This design was run with a modified .lib file in place of the original IHP SG13G2 PDK's. Gate delays, capacitances and power were changed (see the excerpt below), so these are not the results of the original IHP SG13G2. The PDK's .lef, .gds and wire RC files are unchanged.

==> config.mk <==
export PLATFORM = ihp-sg13g2
export DESIGN_NAME = pulse_cmp_array
export DESIGN_NICKNAME = d
export VERILOG_FILES = /design/src/rtl/pulse_cmp_pkg.sv /design/src/rtl/pulse_cmp_ch.sv /design/src/rtl/pulse_cmp_array.sv
export SDC_FILE = /design/constraint.sdc
export NUM_CORES = 1
export LEC_CHECK = 0
export BUFFER_PORTS_ARGS = -buffer_cell sg13g2_buf_2
export CORE_ASPECT_RATIO = 0.5
export CORE_MARGIN = 20
export CORE_UTILIZATION = 55
export CTS_BUF_LIST = sg13g2_buf_2
export DETAILED_ROUTE_END_ITERATION = 16
export LIB_FILES = /design/modified/sg13g2_stdcell_typ_1p20V_25C.lib
export PLACE_DENSITY = 0.84
export SYNTH_ARGS = -nofsm -noshare
export SYNTH_HDL_FRONTEND = slang
export SYNTH_SLANG_ARGS = --single-unit
==> constraint.sdc <==
create_clock -name clk -period 1.8 [get_ports clk]
set_input_delay 0.09 -clock clk [delete_from_list [all_inputs] [get_ports clk]]
set_output_delay 0.09 -clock clk [all_outputs]
set_load 0.02 [all_outputs]
==> src/rtl/pulse_cmp_pkg.sv <==
// Shared types for the pulse-order comparator array.
// Per-channel state, update-operand select codes and the direction each select implies.
package pulse_cmp_pkg;

  typedef enum logic [1:0] {
    IDLE   = 2'd0,
    X_ONLY = 2'd1,
    Y_ONLY = 2'd2,
    BOTH   = 2'd3
  } cmp_state_t;

  typedef enum logic [2:0] {
    SEL_NONE    = 3'd0,
    SEL_CAPTURE = 3'd1,
    SEL_MINUS   = 3'd2,
    SEL_SEARCH  = 3'd3,
    SEL_BACKOFF = 3'd4
  } upd_sel_t;

  // Capture and search potentiate; minus and backoff depress.
  function automatic logic sel_is_inc(input upd_sel_t sel);
    return (sel == SEL_CAPTURE) || (sel == SEL_SEARCH);
  endfunction

endpackage

==> src/rtl/pulse_cmp_ch.sv <==
// One comparator channel: pulse-order FSM, operand select and registered update outputs.
// Optional build macro PULSE_TIE_MINUS_EN: a same-cycle x/y tie emits u_minus (inc=0) instead of u_capture.
//
// state  | meaning
// IDLE   | window open, neither pulse arrived yet
// X_ONLY | x seen, waiting for y
// Y_ONLY | y seen, waiting for x
// BOTH   | order resolved and emitted; rest of window ignored
module pulse_cmp_ch
  import pulse_cmp_pkg::*;
#(
  parameter int PW = 7
) (
  input  logic          clk,
  input  logic          rst,
  input  logic          gamma_end,
  input  logic          ch_en,
  input  logic          x_pulse,
  input  logic          y_pulse,
  input  logic [PW-1:0] u_capture,
  input  logic [PW-1:0] u_minus,
  input  logic [PW-1:0] u_search,
  input  logic [PW-1:0] u_backoff,
  output logic          upd_valid,
  output logic          upd_inc,
  output logic [PW-1:0] upd_prob
);

`ifdef PULSE_TIE_MINUS_EN
  localparam upd_sel_t TIE_SEL = SEL_MINUS;
`else
  localparam upd_sel_t TIE_SEL = SEL_CAPTURE;
`endif

  cmp_state_t    state, next_state, pulse_state;
  upd_sel_t      sel;
  logic [PW-1:0] sel_prob;

  always_ff @(posedge clk) begin
    if (rst) state <= IDLE;
    else     state <= next_state;
  end

  always_comb begin
    pulse_state = state;
    sel         = SEL_NONE;
    next_state  = state;

    case (state)
      IDLE: begin
        if (x_pulse && y_pulse) begin
          pulse_state = BOTH;
          sel         = TIE_SEL;
        end else if (x_pulse) begin
          pulse_state = X_ONLY;
        end else if (y_pulse) begin
          pulse_state = Y_ONLY;
        end
      end
      X_ONLY: if (y_pulse) begin
        pulse_state = BOTH;
        sel         = SEL_CAPTURE;
      end
      Y_ONLY: if (x_pulse) begin
        pulse_state = BOTH;
        sel         = SEL_MINUS;
      end
      default: pulse_state = BOTH;
    endcase

    // Close acts on the post-pulse state, so a same-cycle order emission blocks the close one.
    if (gamma_end) begin
      next_state = IDLE;
      if (pulse_state == X_ONLY)      sel = SEL_SEARCH;
      else if (pulse_state == Y_ONLY) sel = SEL_BACKOFF;
    end else begin
      next_state = pulse_state;
    end

    if (!ch_en) begin
      next_state = IDLE;
      sel        = SEL_NONE;
    end
  end

  always_comb begin
    sel_prob = '0;
    case (sel)
      SEL_CAPTURE: sel_prob = u_capture;
      SEL_MINUS:   sel_prob = u_minus;
      SEL_SEARCH:  sel_prob = u_search;
      SEL_BACKOFF: sel_prob = u_backoff;
      default:     sel_prob = '0;
    endcase
  end

  always_ff @(posedge clk) begin
    if (rst) begin
      upd_valid <= 1'b0;
      upd_inc   <= 1'b0;
      upd_prob  <= '0;
    end else begin
      upd_valid <= (sel != SEL_NONE);
      upd_inc   <= sel_is_inc(sel);
      upd_prob  <= sel_prob;
    end
  end

endmodule

==> src/rtl/pulse_cmp_array.sv <==
// N_CH-channel pulse-order comparator; y_pulse, gamma_end and operands are shared.
// Tie handling follows the PULSE_TIE_MINUS_EN build macro inside pulse_cmp_ch.
module pulse_cmp_array
  import pulse_cmp_pkg::*;
#(
  parameter int N_CH = 8,
  parameter int PW   = 7
) (
  input  logic             clk,
  input  logic             rst,
  input  logic             gamma_end,
  input  logic [N_CH-1:0]  ch_en,
  input  logic [N_CH-1:0]  x_pulse,
  input  logic             y_pulse,
  input  logic [PW-1:0]    u_capture,
  input  logic [PW-1:0]    u_minus,
  input  logic [PW-1:0]    u_search,
  input  logic [PW-1:0]    u_backoff,
  output logic [N_CH-1:0]  upd_valid,
  output logic [N_CH-1:0]  upd_inc,
  output logic [N_CH*PW-1:0] upd_prob
);

  for (genvar i = 0; i < N_CH; i++) begin : g_ch
    pulse_cmp_ch #(.PW(PW)) u_ch (
      .clk       (clk),
      .rst       (rst),
      .gamma_end (gamma_end),
      .ch_en     (ch_en[i]),
      .x_pulse   (x_pulse[i]),
      .y_pulse   (y_pulse),
      .u_capture (u_capture),
      .u_minus   (u_minus),
      .u_search  (u_search),
      .u_backoff (u_backoff),
      .upd_valid (upd_valid[i]),
      .upd_inc   (upd_inc[i]),
      .upd_prob  (upd_prob[i*PW +: PW])
    );
  end

endmodule

==> ihp-sg13g2_excerpts/config.mk <==
# Excerpt of ihp-sg13g2/config.mk
# The design's config.mk overrides what is set with ?=.
export DONT_USE_CELLS += \
sg13g2_lgcp_1 \
sg13g2_sighold \
sg13g2_slgcp_1 \
sg13g2_dfrbp_2
export CORE_MARGIN ?= 17.5
export PLACE_DENSITY ?= 0.65
export MIN_ROUTING_LAYER    ?= Metal2
export MAX_ROUTING_LAYER    ?= Metal5
==> ihp-sg13g2_excerpts/tech.lef <==
# Excerpt of ihp-sg13g2/lef/sg13g2_tech.lef
LAYER Metal1
  TYPE ROUTING ;
  DIRECTION HORIZONTAL ;
  PITCH 0.42 ;
  WIDTH 0.16 ;
END Metal1
LAYER Metal2
  TYPE ROUTING ;
  DIRECTION VERTICAL ;
  PITCH 0.48 ;
  WIDTH 0.20 ;
END Metal2
LAYER Metal3
  TYPE ROUTING ;
  DIRECTION HORIZONTAL ;
  PITCH 0.42 ;
  WIDTH 0.20 ;
END Metal3
LAYER Metal4
  TYPE ROUTING ;
  DIRECTION VERTICAL ;
  PITCH 0.48 ;
  WIDTH 0.20 ;
END Metal4
LAYER Metal5
  TYPE ROUTING ;
  DIRECTION HORIZONTAL ;
  PITCH 0.42 ;
  WIDTH 0.20 ;
END Metal5
# Excerpt of ihp-sg13g2/lef/sg13g2_stdcell.lef
SITE CoreSite
  CLASS CORE ;
  SIZE 0.48 BY 3.78 ;
END CoreSite
==> ihp-sg13g2_excerpts/setRC.tcl <==
# Excerpt of ihp-sg13g2/setRC.tcl
# Resistance in kohm and capacitance in pF, per um of wire. Final timing uses extracted values instead.
set_layer_rc -layer Metal2 -resistance 2.53519E-03 -capacitance 1.69121E-04
set_layer_rc -layer Metal3 -resistance 1.54329E-03 -capacitance 1.82832E-04
set_layer_rc -layer Metal4 -resistance 6.31424E-04 -capacitance 1.66454E-04
set_layer_rc -layer Metal5 -resistance 6.84051E-04 -capacitance 8.57431E-05
set_wire_rc -signal -resistance 2.07259E-03 -capacitance 1.73072E-04
set_wire_rc -clock -resistance 2.48603E-03 -capacitance 1.44812E-04
==> ihp-sg13g2_excerpts/modified/cells.lib <==
/* Modified .lib (not the original IHP SG13G2 values) */
/* An excerpt, not the whole library; the values are the modified ones that the flow read. Cells:
   for some kinds of gate, the type with the most total area after synthesis of the first run. It
   also covers part of the worst setup path after synthesis of the first run. Delay tables are given
   for some arcs of that path, cut to the rows and columns near its slews and loads. Further tables
   are examples, with their first few index points only. Other cells, attributes and tables are
   omitted. */
/* /design/modified/sg13g2_stdcell_typ_1p20V_25C.lib (modified) */
library (sg13g2_stdcell_typ_1p20V_25C) {
  delay_model : table_lookup;
  capacitive_load_unit (1,pf);
  leakage_power_unit : "1pW";
  time_unit : "1ns";
  voltage_unit : "1V";
  nom_voltage : 1.2;
  power_lut_template (POWER_7x7ds1) {
    variable_1 : input_transition_time;
    variable_2 : total_output_net_capacitance;
  }
  lu_table_template (TIMING_DELAY_7x7ds1) {
    variable_1 : input_net_transition;
    variable_2 : total_output_net_capacitance;
  }
  power_lut_template (passive_POWER_7x1ds1) {
    variable_1 : input_transition_time;
  }
  cell (sg13g2_a21oi_1) {
    area : 9.072;
    pin (Y) {
      direction : "output";
      function : "!((A1*A2)+B1)";
      max_capacitance : 0.3;
      timing () {
        related_pin : "A2";
        timing_sense : negative_unate;
        timing_type : combinational;
        cell_rise (TIMING_DELAY_7x7ds1) {
          index_1 ("0.0186, 0.0966, 0.174, 0.3294");
          index_2 ("0.001, 0.0234, 0.039");
          values ( \
            "0.103847, 0.352392, 0.523148", \
            "0.157105, 0.415114, 0.586136", \
            "0.189257, 0.46773, 0.640398", \
            "0.23126, 0.560493, 0.744331" \
          );
        }
      }
    }
    pin (A1) {
      direction : "input";
      capacitance : 0.00262211;
    }
    pin (A2) {
      direction : "input";
      capacitance : 0.00265306;
    }
    pin (B1) {
      direction : "input";
      capacitance : 0.00250411;
    }
  }
  cell (sg13g2_a22oi_1) {
    area : 10.8486;
    cell_leakage_power : 68.0439;
    pin (Y) {
      direction : "output";
      function : "!((A1*A2)+(B1*B2))";
      max_capacitance : 0.3;
      internal_power () {
        related_pin : "B2";
        rise_power (POWER_7x7ds1) {
          index_1 ("0.0186, 0.0966");
          index_2 ("0.001, 0.0234, 0.039");
          values ( \
            "0.0027888, 0.00305214, 0.00303943", \
            "0.00250341, 0.00280845, 0.00287356" \
          );
        }
      }
    }
    pin (A1) {
      direction : "input";
      capacitance : 0.00270014;
    }
    pin (A2) {
      direction : "input";
      capacitance : 0.00269325;
    }
    pin (B1) {
      direction : "input";
      capacitance : 0.00264295;
    }
    pin (B2) {
      direction : "input";
      capacitance : 0.00262339;
    }
  }
  cell (sg13g2_and2_1) {
    area : 9.072;
    cell_leakage_power : 92.1987;
    pin (X) {
      direction : "output";
      function : "(A*B)";
      max_capacitance : 0.3;
    }
    pin (A) {
      direction : "input";
      capacitance : 0.00211032;
    }
    pin (B) {
      direction : "input";
      capacitance : 0.00210498;
    }
  }
  cell (sg13g2_and4_1) {
    area : 14.5152;
    pin (X) {
      direction : "output";
      function : "(A*B*C*D)";
      max_capacitance : 0.3;
      timing () {
        related_pin : "B";
        timing_sense : positive_unate;
        timing_type : combinational;
        cell_rise (TIMING_DELAY_7x7ds1) {
          index_1 ("0.0186, 0.0966");
          index_2 ("0.001, 0.0234, 0.039");
          values ( \
            "0.201581, 0.333059, 0.404106", \
            "0.248133, 0.380061, 0.451853" \
          );
        }
      }
    }
    pin (A) {
      direction : "input";
      capacitance : 0.00196691;
    }
    pin (B) {
      direction : "input";
      capacitance : 0.00207151;
    }
    pin (C) {
      direction : "input";
      capacitance : 0.00206769;
    }
    pin (D) {
      direction : "input";
      capacitance : 0.00207429;
    }
  }
  cell (sg13g2_buf_1) {
    area : 7.2576;
    cell_leakage_power : 101.492;
    pin (X) {
      direction : "output";
      function : "A";
      max_capacitance : 0.3;
      timing () {
        related_pin : "A";
        timing_sense : positive_unate;
        timing_type : combinational;
        cell_rise (TIMING_DELAY_7x7ds1) {
          index_1 ("0.0186, 0.0966");
          index_2 ("0.001, 0.0234");
          values ( \
            "0.0969168, 0.224864", \
            "0.1618, 0.290995" \
          );
        }
      }
    }
    pin (A) {
      direction : "input";
      capacitance : 0.00226339;
    }
  }
  cell (sg13g2_dfrbpq_1) {
    area : 48.9888;
    cell_leakage_power : 301.204;
    pin (Q) {
      direction : "output";
      function : "IQ";
      max_capacitance : 0.3;
      timing () {
        related_pin : "CLK";
        timing_sense : non_unate;
        timing_type : rising_edge;
        cell_fall (TIMING_DELAY_7x7ds1) {
          index_1 ("0.0186, 0.0966");
          index_2 ("0.001, 0.0234");
          values ( \
            "0.182056, 0.246759", \
            "0.226435, 0.291287" \
          );
        }
      }
    }
    pin (CLK) {
      direction : "input";
      capacitance : 0.00185569;
      internal_power () {
        rise_power (passive_POWER_7x1ds1) {
          index_1 ("0.0186, 0.0966");
          values ( \
            "0.00994212, 0.00959445" \
          );
        }
      }
    }
    pin (D) {
      direction : "input";
      capacitance : 0.000951145;
    }
    pin (RESET_B) {
      direction : "input";
      capacitance : 0.00340806;
    }
    ff (IQ,IQN) {
      clear : "RESET_B'";
      clocked_on : "CLK";
      next_state : "D";
    }
  }
  cell (sg13g2_inv_1) {
    area : 5.4432;
    cell_leakage_power : 43.4722;
    pin (Y) {
      direction : "output";
      function : "!(A)";
      max_capacitance : 0.3;
      timing () {
        related_pin : "A";
        timing_sense : negative_unate;
        timing_type : combinational;
        cell_rise (TIMING_DELAY_7x7ds1) {
          index_1 ("0.0186, 0.0966, 0.174");
          index_2 ("0.001, 0.0234");
          values ( \
            "0.0366052, 0.151116", \
            "0.0709035, 0.226735", \
            "0.0880376, 0.286633" \
          );
        }
      }
    }
    pin (A) {
      direction : "input";
      capacitance : 0.00298215;
    }
  }
  cell (sg13g2_nand2_1) {
    area : 7.2576;
    cell_leakage_power : 54.4346;
    pin (Y) {
      direction : "output";
      function : "!(A*B)";
      max_capacitance : 0.3;
      timing () {
        related_pin : "A";
        timing_sense : negative_unate;
        timing_type : combinational;
        cell_rise (TIMING_DELAY_7x7ds1) {
          index_1 ("0.0186, 0.0966, 0.174");
          index_2 ("0.001, 0.0234, 0.039");
          values ( \
            "0.0243083, 0.0929405, 0.139203", \
            "0.046765, 0.138579, 0.186491", \
            "0.0579719, 0.17474, 0.228374" \
          );
        }
      }
      internal_power () {
        related_pin : "B";
        rise_power (POWER_7x7ds1) {
          index_1 ("0.0186, 0.0966, 0.174");
          index_2 ("0.001, 0.0234");
          values ( \
            "0.00182224, 0.00196007", \
            "0.00167973, 0.0018329", \
            "0.00178841, 0.00177529" \
          );
        }
      }
    }
    pin (A) {
      direction : "input";
      capacitance : 0.00297251;
    }
    pin (B) {
      direction : "input";
      capacitance : 0.00306746;
    }
  }
  cell (sg13g2_nor2_1) {
    area : 7.2576;
    cell_leakage_power : 54.7295;
    pin (Y) {
      direction : "output";
      function : "!(A+B)";
      max_capacitance : 0.3;
      timing () {
        related_pin : "A";
        timing_sense : negative_unate;
        timing_type : combinational;
        cell_rise (TIMING_DELAY_7x7ds1) {
          index_1 ("0.0186, 0.0966");
          index_2 ("0.001, 0.0234");
          values ( \
            "0.059566, 0.245542", \
            "0.0931671, 0.289737" \
          );
        }
      }
    }
    pin (A) {
      direction : "input";
      capacitance : 0.00285824;
    }
    pin (B) {
      direction : "input";
      capacitance : 0.00274392;
    }
  }
  cell (sg13g2_o21ai_1) {
    area : 9.072;
    cell_leakage_power : 63.32;
    pin (Y) {
      direction : "output";
      function : "!((A1+A2)*B1)";
      max_capacitance : 0.3;
      timing () {
        related_pin : "A1";
        timing_sense : negative_unate;
        timing_type : combinational;
        cell_rise (TIMING_DELAY_7x7ds1) {
          index_1 ("0.0186, 0.0966");
          index_2 ("0.001, 0.0234, 0.039");
          values ( \
            "0.0715204, 0.239281, 0.354153", \
            "0.102023, 0.273954, 0.389129" \
          );
        }
      }
    }
    pin (A1) {
      direction : "input";
      capacitance : 0.0028321;
    }
    pin (A2) {
      direction : "input";
      capacitance : 0.0028061;
    }
    pin (B1) {
      direction : "input";
      capacitance : 0.00269609;
    }
  }
  cell (sg13g2_tiehi) {
    area : 7.2576;
    cell_leakage_power : 35.4203;
    pin (L_HI) {
      direction : "output";
      function : "1";
    }
  }
}
# results with the modified .lib
# After elaboration in Yosys (flattened, before gate mapping)
# Cells that the tools add are included.
[op_classes]
add_sub_neg = 0
multipliers = 0
div_mod_pow = 0
magnitude_cmp = 0
n_eq_ne = 64
shift = 0
muxes = 113
bitwise_logic = 8
reduce_logical = 40
[op_table]
columns = ["op", "n"]
rows = [
  ["$pmux 7 s4", 8],
  ["$mux 2", 48],
  ["$mux 3", 32],
  ["$pmux 3 s3", 8],
  ["$eq 3x2->1 const B", 16],
  ["$pmux 2 s3", 8],
  ["$eq 2x1->1 const B", 16],
  ["$eq 2x2->1 const B", 16],
  ["$eq 3x1->1 const B", 8],
  ["$eq 3x3->1 const B", 8],
  ["$reduce_bool 3->1", 8],
  ["$reduce_or 3->1", 8],
  ["$logic_not 2->1", 8],
  ["$mux 1", 9],
  ["$logic_and 1x1->1", 8],
  ["$logic_or 1x1->1", 8],
  ["$not 1->1", 8],
]
[word_totals]
regBits = 88
latch_bits = 0
ram_bits = 0
mem_bits_ro = 0
inputBits = 48
out_inout_bits = 72
word_cells = 257
memories = 0

# Logic depth before layout (Yosys ltp)
# Gate-level depths: netlist of the first run.
[logic_depth]
word_depth = 11
mapped_depth = 6
depth_no_buf = 4

# Cells and area by module
# Synthesis of the first run repeated with hierarchy kept, for this count alone.
[unflattened]
cells_unflattened = 432
area_unflattened_um2 = 7848.5
[modules_own_cells]
columns = ["mod", "n_inst", "cells_each", "area_each_um2", "seq_area_each_um2"]
rows = [
  ["pulse_cmp_ch", 8, 54, 981.1, 538.9],
]

# Least setup slack after synthesis of the first run
# OpenSTA, ideal clock, no wires.
[synth_path]
path_type = "reg-to-reg"
from = "register g_ch[6].u_ch.state[0]"
to = "register g_ch[6].u_ch.upd_prob[0]"
arrival_time_ns = 1.124
t_required_ns = 1.637
setup_slack_ns = 0.513
path_stages_with_launch = 6
n_path_buf = 1
period_less_slack_ns = 1.287
path_cell_list = "dfrbpq_1 > inv_1 > and4_1 > buf_1 > a22oi_1 > a21oi_1"
[synth_via]
elab_chain_cells = 11
word_cells_on_any_way = 21
cone_classes = "eq/ne (8); mux (12); reduce/logical (1)"
[synth_rtl]
columns = ["item", "line", "rtl"]
rows = [
  ["from (decl)", "pulse_cmp_ch.sv:35", "cmp_state_t state, next_state, pulse_state;"],
  ["from (signal assigned)", "pulse_cmp_ch.sv:41", "else state <= next_state;"],
  ["$mux 2", "pulse_cmp_ch.sv:56", "end else if (y_pulse) begin"],
  ["$mux 2", "pulse_cmp_ch.sv:54", "end else if (x_pulse) begin"],
  ["$mux 2", "pulse_cmp_ch.sv:51", "if (x_pulse && y_pulse) begin"],
  ["$pmux 2 s3", "pulse_cmp_ch.sv:49", "case (state)"],
  ["$eq 2x2->1", "pulse_cmp_ch.sv:75", "else if (pulse_state == Y_ONLY) sel = SEL_BACKOFF;"],
  ["$mux 3", "pulse_cmp_ch.sv:75", ""],
  ["$mux 3", "pulse_cmp_ch.sv:74", "if (pulse_state == X_ONLY) sel = SEL_SEARCH;"],
  ["$mux 3 *", "pulse_cmp_ch.sv:72", "if (gamma_end) begin"],
  ["$mux 3 *", "pulse_cmp_ch.sv:80", "if (!ch_en) begin"],
  ["$eq 3x3->1 (tied with other cells)", "pulse_cmp_ch.sv:88", "case (sel)"],
  ["$pmux 7 s4 *", "pulse_cmp_ch.sv:88", ""],
  ["to (signal assigned)", "pulse_cmp_ch.sv:105", "upd_prob <= sel_prob;"],
  ["to (decl)", "pulse_cmp_ch.sv:26", "output logic [PW-1:0] upd_prob"],
]
# Mark *: on every way between the ends. The rest lies on a longest branch, timed or not.
# A chain may end at the register's enable or synchronous reset.

# Final worst setup path of the first run
[layout_path]
from = "register g_ch[4].u_ch.state[1]"
to = "register g_ch[4].u_ch.upd_prob[3]"
[layout_via]
elab_chain_cells = 11
word_cells_on_any_way = 21
cone_classes = "eq/ne (8); mux (12); reduce/logical (1)"
[layout_rtl]
columns = ["item", "line"]
rows = [
  ["from (decl)", "pulse_cmp_ch.sv:35"],
  ["from (signal assigned)", "pulse_cmp_ch.sv:41"],
  ["$mux 2", "pulse_cmp_ch.sv:56"],
  ["$mux 2", "pulse_cmp_ch.sv:54"],
  ["$mux 2", "pulse_cmp_ch.sv:51"],
  ["$pmux 2 s3", "pulse_cmp_ch.sv:49"],
  ["$eq 2x2->1", "pulse_cmp_ch.sv:75"],
  ["$mux 3", "pulse_cmp_ch.sv:75"],
  ["$mux 3", "pulse_cmp_ch.sv:74"],
  ["$mux 3 *", "pulse_cmp_ch.sv:72"],
  ["$mux 3 *", "pulse_cmp_ch.sv:80"],
  ["$eq 3x3->1 (tied with other cells)", "pulse_cmp_ch.sv:88"],
  ["$pmux 7 s4 *", "pulse_cmp_ch.sv:88"],
  ["to (signal assigned)", "pulse_cmp_ch.sv:105"],
  ["to (decl)", "pulse_cmp_ch.sv:26"],
]
# Marks and branches as above.

# Cells and area after synthesis of the first run, for the excerpt's cell types
[synth_cells_by_type]
columns = ["lib_cell", "n", "area_um2"]
rows = [
  ["dfrbpq_1", 88, 4311.0],
  ["a22oi_1", 56, 607.5],
  ["nand2_1", 79, 573.4],
  ["a21oi_1", 56, 508.0],
  ["nor2_1", 42, 304.8],
  ["buf_1", 33, 239.5],
  ["o21ai_1", 15, 136.1],
  ["and2_1", 12, 108.9],
  ["inv_1", 18, 98.0],
  ["and4_1", 3, 43.5],
  ["tiehi", 1, 7.3],
  ["types not in the excerpt (13)", 65, 827.4],
  ["total", 468, 7765.3],
]

# Cell delays on the worst setup path before layout of the first run
# OpenSTA, ideal clock, no wires.
[synth_path_start]
path_type = "reg-to-reg"
launch_clk_at_ns = 0.0000
[synth_arcs]
columns = ["lib_cell", "pins", "edges", "input_transition_ns", "fanout", "output_load_pF", "arc_delay_ns"]
rows = [
  ["dfrbpq_1", "CLK -> Q", "rise -> fall", 0.0000, 4, 0.0139, 0.2086],
  ["inv_1", "A -> Y", "fall -> rise", 0.0606, 1, 0.0021, 0.0618],
  ["and4_1", "B -> X", "rise -> rise", 0.0459, 1, 0.0023, 0.2255],
  ["buf_1", "A -> X", "rise -> rise", 0.0581, 7, 0.0214, 0.2470],
  ["a22oi_1", "A2 -> Y", "rise -> fall", 0.1874, 1, 0.0026, 0.2079],
  ["a21oi_1", "A2 -> Y", "fall -> rise", 0.1373, 1, 0.0009, 0.1734],
]
[synth_capture]
arrival_time_ns = 1.1242
t_required_ns = 1.6368
setup_slack_ns = 0.5126

# results with the modified .lib
==> results of run 1 <==
-- final cells by class --
class / count / area share
Sequential cell: 88 / 0.415
Multi-Input combinational cell: 311 / 0.280
Timing Repair Buffer: 209 / 0.212
Tie cell: 88 / 0.0614
Clock buffer: 25 / 0.0218
Inverter: 18 / 0.00943
-- sequential cells by signal, indices dropped and copies added (netlist names) --
| signal | cells |
|---|---|
| g_ch.u_ch.state | 16 |
| g_ch.u_ch.upd_inc | 8 |
| g_ch.u_ch.upd_prob | 56 |
| g_ch.u_ch.upd_valid | 8 |
-- worst max path at each step --
stage	to	cells after the start	slack, ns	from
after floorplan	g_ch[6].u_ch.upd_prob[0]$_SDFF_PP0_	5	0.51	g_ch[6].u_ch.state[0]$_SDFF_PP0_
after global placement	g_ch[5].u_ch.upd_prob[3]$_SDFF_PP0_	6	-0.15	y_pulse
after detailed placement	g_ch[5].u_ch.upd_prob[3]$_SDFF_PP0_	6	-0.27	y_pulse
after CTS	g_ch[0].u_ch.upd_prob[3]$_SDFF_PP0_	4	0.06	g_ch[0].u_ch.state[0]$_SDFF_PP0_
after global routing	g_ch[5].u_ch.upd_prob[3]$_SDFF_PP0_	4	-0.008	g_ch[5].u_ch.state[1]$_SDFF_PP0_
final	g_ch[4].u_ch.upd_prob[3]$_SDFF_PP0_	5	0.11	g_ch[4].u_ch.state[1]$_SDFF_PP0_
-- per-stage QoR --
| stage | setup TNS [ns] | hold slack (ns) | utilization | worst slack, ns |
|---|---|---|---|---|
| final | 0 | 0.0833 | 0.782 | 0.108 |
| after global routing | -0.00943 | 0.00584 | 0.782 | -0.00769 |
| after CTS | 0 | 0.00750 | 0.770 | 0.0567 |
| after detailed placement | -3.09 | 0.362 | 0.710 | -0.273 |
| after global placement | -1.01 | 0.361 | 0.710 | -0.146 |
| after floorplan | 0 | 0.203 | - | 0.513 |
-- routing by layer --
metal | vias to the layer above | share of wire | GRT usage
Metal3 | 217 | 0.45 | 0.177
Metal2 | 1928 | 0.48 | 0.246
Metal4 | 21 | 0.061 | 0.00737
Metal5 | - | 0.0068 | 0
Metal1 | 2110 | - | -
-- cells by family (layout without fill, tap and decap cells) --
logic type             Yosys count  in the layout  synth area share
DFF                             88             88             0.555
AOI/OAI and AO/OA              135            135             0.176
buffers and inverters           68            252            0.0731
and+or+nand+nor                176            176             0.195
other                            1             88          0.000935
-- power by group --
group          total, mW  internal, mW  switching, mW
logic              0.461         0.213          0.248
clock network      0.720         0.359          0.361
registers           2.39          2.38         0.0124
-- worst max-delay path, cell delays in order, from the launching register on --
cell      delay [ns]
dfrbpq_1        0.29
nor2_1          0.17
buf_1           0.24
nor2_1          0.07
o21ai_1         0.45
a21oi_1         0.26
-- layout by cell type, fill, tap and decap left out, drive strengths merged --
master,netlist,layout
nand2b,8,8
o21ai,15,15
tiehi,1,88
a22oi,56,56
nor4,4,4
nor2b,11,11
and2,12,12
dfrbpq,88,88
and3,7,7
nor2,47,47
and4,3,3
nor3,5,5
dlygate4sd3,0,35
inv,18,18
buf,50,199
a221oi,8,8
a21oi,56,56
nand2,79,79
-- repair_timing --
| action | CTS | global route |
|---|---|---|
| endpoints found under the hold margin | 78 | 2 |
| endpoints found under the setup margin | 1 | 17 |
| gates resized for setup | 0 | 9 |
| setup buffers | 2 | 7 |
| hold buffers | 33 | 2 |
| pin swaps | 2 | 4 |
==> reports/results.ini, run 1 <==
[yosys]
synth_cells = 468
synth_seq_area_share = 0.555
synth_common_cells = 88 x dfrbpq_1, 79 x nand2_1, 56 x a21oi_1, 56 x a22oi_1, 42 x nor2_1
yosys.area.top_type_share = 0.555
synth_area_per_cell_um2 = 16.6
ys_types = 24
synthMostInstantiatedCell = dfrbpq_1
synth_area_leaders = dfrbpq_1 56%, a22oi_1 7.8%, nand2_1 7.4%, a21oi_1 6.5%, nor2_1 3.9%
syn_area_um2 = 7770
yosysWarnings = 1
yosysTopAreaCell = dfrbpq_1
ys_seq_elements = 88
synth_ff_type = dfrbpq_1

[sta]
fin_crit_ns = 1.69
fin_skew_ns = 0.0401
hold_viol_final = 0
finalMaxSlewViolations = 0
setup_viol = 0
tightest_slew_ns = 0.661
post-route-period-util = 0.940
slew_headroom = 0.737
max_freq_mhz = 591
drv_fanout = 1

[cells_and_area]
multiInputGateArea_um2 = 2910
seqCellArea_um2 = 4310
diodes = 0
fin_cells = 739
drive_gt1_frac = 0.254
nNetsFinal = 781
area_growth_pct = 33.8
n_fill_cell = 572
design_area_um2 = 10400

[clock_network]
ctsHtreeMaxLevel = 4
clk_pin_slew_ns = 0.15
cts_tree = built
cts_made_buffers = 17
clk_latency_ns = 0.75
ctsRootBufferMaster = buf_2
clock_sinks = 88
cts_buffer_depth = 2

[floorplanning]
die_area_um2 = 25800
start_util = 0.584
pin_count = 120
core-area_um2 = 13300
n_tap_cell = 0
rows = 21
die_width_um = 208
die_h_um = 124

[worst_hold_path]
hp-class = input port to flip-flop
min_from = u_search[4]
hold_end = g_ch[6].u_ch.upd_prob[4]$_SDFF_PP0_
min_delay_path_depth = 5

[place]
place_area_um2 = 9450
hpwl_um = 15900
numPortBuffers = 119
dp_cells = 670
gp_congestion = 0.521

[global_routing]
grt_pass1_wl_um = 30200
grt_pass1_vias = 4169
gr-total-overflow = 0
grt_antenna_before_repair = 0
grt_max_degree = 17
groute.usage.overall = 0.106

[routing]
route.metal4.wl_um = 1280
viasPerCell = 5.79
dr.pass1.iters = 5
drc = 0
vias = 4276
dr_wl_metal3_um = 9380
wl_per_cell_um = 28.4
wl_metal2_um = 10200
postRouteAntennaNets = 0
wl_um = 21000
drtIter0Drc = 407

[critical_path]
start_kind = flip-flop
cp-end-kind = flip-flop
arrival_ns = 2.21
r2r_end = g_ch[4].u_ch.upd_prob[3]$_SDFF_PP0_
reg2reg_slack_ns = 0.11
path_class = flip-flop to flip-flop
crit_fanout = 8
required_ns = 2.32
r2r_start = g_ch[4].u_ch.state[1]$_SDFF_PP0_
reg2regPathDepth = 5

[pwr]
power.density_nw_per_um2 = 344
ir_drop_uv = 7740
leakagePower_nw = 165
finalPower_mw = 3.58

[flow_run]
drv_cap = 0

[status]
violations = max-fanout violations
status = finished, violations left

(Power assumes the default switching activity.)
==> run 2: changes to the inputs <==
--- a/config.mk
+++ b/config.mk
@@ -5,14 +5,15 @@
 export SDC_FILE = /design/constraint.sdc
 export NUM_CORES = 1
 export LEC_CHECK = 0
+export ABC_AREA = 1
 export BUFFER_PORTS_ARGS = -buffer_cell sg13g2_buf_2
 export CORE_ASPECT_RATIO = 0.5
 export CORE_MARGIN = 20
-export CORE_UTILIZATION = 55
+export CORE_UTILIZATION = 58
 export CTS_BUF_LIST = sg13g2_buf_2
 export DETAILED_ROUTE_END_ITERATION = 16
 export LIB_FILES = /design/modified/sg13g2_stdcell_typ_1p20V_25C.lib
-export PLACE_DENSITY = 0.84
+export PLACE_DENSITY = 0.83
 export SYNTH_ARGS = -nofsm -noshare
 export SYNTH_HDL_FRONTEND = slang
 export SYNTH_SLANG_ARGS = --single-unit
# results with the modified .lib
==> run 2 against run 1 <==
  * The flow finishes with violations (max-fanout violations, negative setup slack)
  * Routed wire length increased by 38%
  * Clock power increased by 4.4%
  * Combinational power increased by 65%
  * Hold slack improved by 0.021 ns
  * Sequential share of layout area decreased by 9.0 points
  * Critical path depth increased by 1
  * Sequential power about the same
  * Critical endpoint is now g_ch[1].u_ch.upd_inc$_SDFF_PP0_
  * Largest cell class is now multi-input combinational cells
==> reports/results.ini, run 2 <==
[floorplanning]
start_util = 0.619
die_width_um = 233
die_area_um2 = 31900
core-area_um2 = 17500
rows = 24
pin_count = 120
n_tap_cell = 0
die_h_um = 137

[routing]
dr_wl_metal3_um = 11400
wl_metal2_um = 13800
wl_um = 28900
drtIter0Drc = 633
wl_per_cell_um = 28.3
drc = 0
dr.pass1.iters = 5
postRouteAntennaNets = 0
viasPerCell = 6.26
vias = 6376
route.metal4.wl_um = 3460

[pwr]
ir_drop_uv = 4740
leakagePower_nw = 241
power.density_nw_per_um2 = 295
finalPower_mw = 3.91

[sta]
worst_slack_ns = -0.0490
drv_fanout = 1
finalMaxSlewViolations = 0
fin_skew_ns = 0.0386
rsz0062_at_grt = false
hold_viol_final = 0
tightest_slew_ns = 0.624
max_freq_mhz = 541
slew_headroom = 0.751
fin_crit_ns = 1.85
post-route-period-util = 1.03
setup_viol = 1

[cells_and_area]
final_common_cell = buf_2
design_area_um2 = 13300
drive_gt1_frac = 0.219
largest_reg_flops = 56
mostFrequentLayoutCells = 159 x buf_2, 148 x nand3_1, 88 x dfrbpq_1, 88 x tiehi, 84 x nor2b_1
nNetsFinal = 1061
diodes = 0
top_register = g_ch.u_ch.upd_prob
largest_registers = g_ch.u_ch.upd_prob (56), g_ch.u_ch.state (16)
area_growth_pct = 22.4

[yosys]
ys_types = 21
syn_area_um2 = 10800
synth_ff_type = dfrbpq_1
synth_area_leaders = dfrbpq_1 40%, nand3_1 12%, nand3b_1 7.0%, nor2b_1 7.0%, nand4_1 5.6%
synthMostInstantiatedCell = nand3_1
synth_common_cells = 148 x nand3_1, 88 x dfrbpq_1, 84 x nor2b_1, 60 x nand3b_1, 56 x nand4_1
synth_cells = 748
yosysWarnings = 1
ys_seq_elements = 88
yosysTopAreaCell = dfrbpq_1
synth_area_per_cell_um2 = 14.5
yosys.area.top_type_share = 0.398
synth_seq_area_share = 0.398

[clock_network]
ctsRootBufferMaster = buf_2
cts_tree = built
clk_pin_slew_ns = 0.14
clock_sinks = 88
ctsHtreeMaxLevel = 4
cts_made_buffers = 17
cts_setup_buffers = 0
cts_buffer_depth = 2
clk_latency_ns = 0.75

[critical_path]
crit_fanout = 6
crit_start = gamma_end
arrival_ns = 2.42
reg2reg_slack_ns = 0.07
r2r_end = g_ch[1].u_ch.upd_inc$_SDFF_PP0_
cp-end-kind = flip-flop
reg2regPathDepth = 5
path_class = input port to flip-flop
start_kind = input port
required_ns = 2.38
crit_path_end = g_ch[1].u_ch.upd_inc$_SDFF_PP0_
r2r_start = g_ch[1].u_ch.state[1]$_SDFF_PP0_

[global_routing]
groute.usage.overall = 0.118
gr-total-overflow = 0
grt_pass1_wl_um = 42000
grt_antenna_before_repair = 0
grt_pass1_vias = 5871
grt_max_degree = 17

[place]
place_area_um2 = 12100
hpwl_um = 19400
gp_congestion = 0.512
numPortBuffers = 119

[status]
status = finished, violations left
violations = max-fanout violations, negative setup slack

[flow_run]
drv_cap = 0

[worst_hold_path]
min_delay_path_depth = 4
hp-class = input port to flip-flop

run 2: cell count changes after synthesis, sizes merged, moves of 7 or more:
cell / delta
nand3: +148
nor2b: +101
nand3b: +60
a21oi: -56
a22oi: -56
nand4: +56
buf: +38
nand2b: +37
nand2: -31
inv: +16
and2: -12
a221oi: -8
and3: -7
run 2: cell families (layout without fill, tap and decap cells):
| group | count (synthesis) | after routing | share of synthesized area |
|---|---|---|---|
| DFF | 88 | 88 | 0.398 |
| AOI/OAI and AO/OA | 16 | 16 | 0.0134 |
| and+or+nand+nor | 521 | 521 | 0.466 |
| buffers and inverters | 122 | 306 | 0.122 |
| other | 1 | 88 | 0.000670 |
run 2: metal layers:
layer / GRT usage / vias to the layer above / part of all wire
Metal5: 0 / - / 0.0074
Metal2: 0.309 / 2804 / 0.48
Metal4: 0.0176 / 35 / 0.12
Metal1: - / 3011 / -
Metal3: 0.169 / 526 / 0.39
run 2: worst min path at each step:
stage	from	end	slack [ns]
floorplan	ch_en[0]	g_ch[0].u_ch.state[1]$_SDFF_PP0_	0.22
global placement	ch_en[7]	g_ch[7].u_ch.state[1]$_SDFF_PP0_	0.40
detailed placement	ch_en[4]	g_ch[4].u_ch.state[1]$_SDFF_PP0_	0.40
CTS	y_pulse	g_ch[6].u_ch.state[1]$_SDFF_PP0_	0.02
global route	y_pulse	g_ch[6].u_ch.state[1]$_SDFF_PP0_	0.02
finish	y_pulse	g_ch[2].u_ch.state[1]$_SDFF_PP0_	0.10
run 2: cell type report:
type                            count  area (µm²)
Timing Repair Buffer              247        2700
Multi-Input combinational cell    537        5190
Clock buffer                       25         227
Inverter                           34         198
Fill cell                         774        4240
Tie cell                           88         639
Sequential cell                    88        4310
run 2: critical path, cell delays in order:
cell,delay [ns]
buf_2,0.22
dlygate4sd3_1,0.89
o21ai_1,0.26
nand2b_1,0.16
dlygate4sd3_1,0.74
nor2_1,0.07
run 2: repair_timing:
item,in CTS,in global routing
endpoints found under the setup margin,0,1
endpoints found under the hold margin,88,0
hold buffers,55,0
gates resized for setup,0,1
run 2: power by group:
part / switching (mW) / internal (mW)
sequential: 0.0111 / 2.39
combinational: 0.404 / 0.357
clock: 0.392 / 0.360
run 2: metrics by stage:
step                 util  cells  hold slack, ns  TNS [ns]  setup slack, ns
finish              0.758   1019           0.105   -0.0490          -0.0490
global route        0.758   1019          0.0215         0          0.00648
CTS                 0.758   1019          0.0243         0           0.0866
detailed placement  0.694    939           0.403   -0.0887          -0.0308
global placement    0.694    939           0.396         0           0.0129
floorplan               -    835           0.221         0            0.331
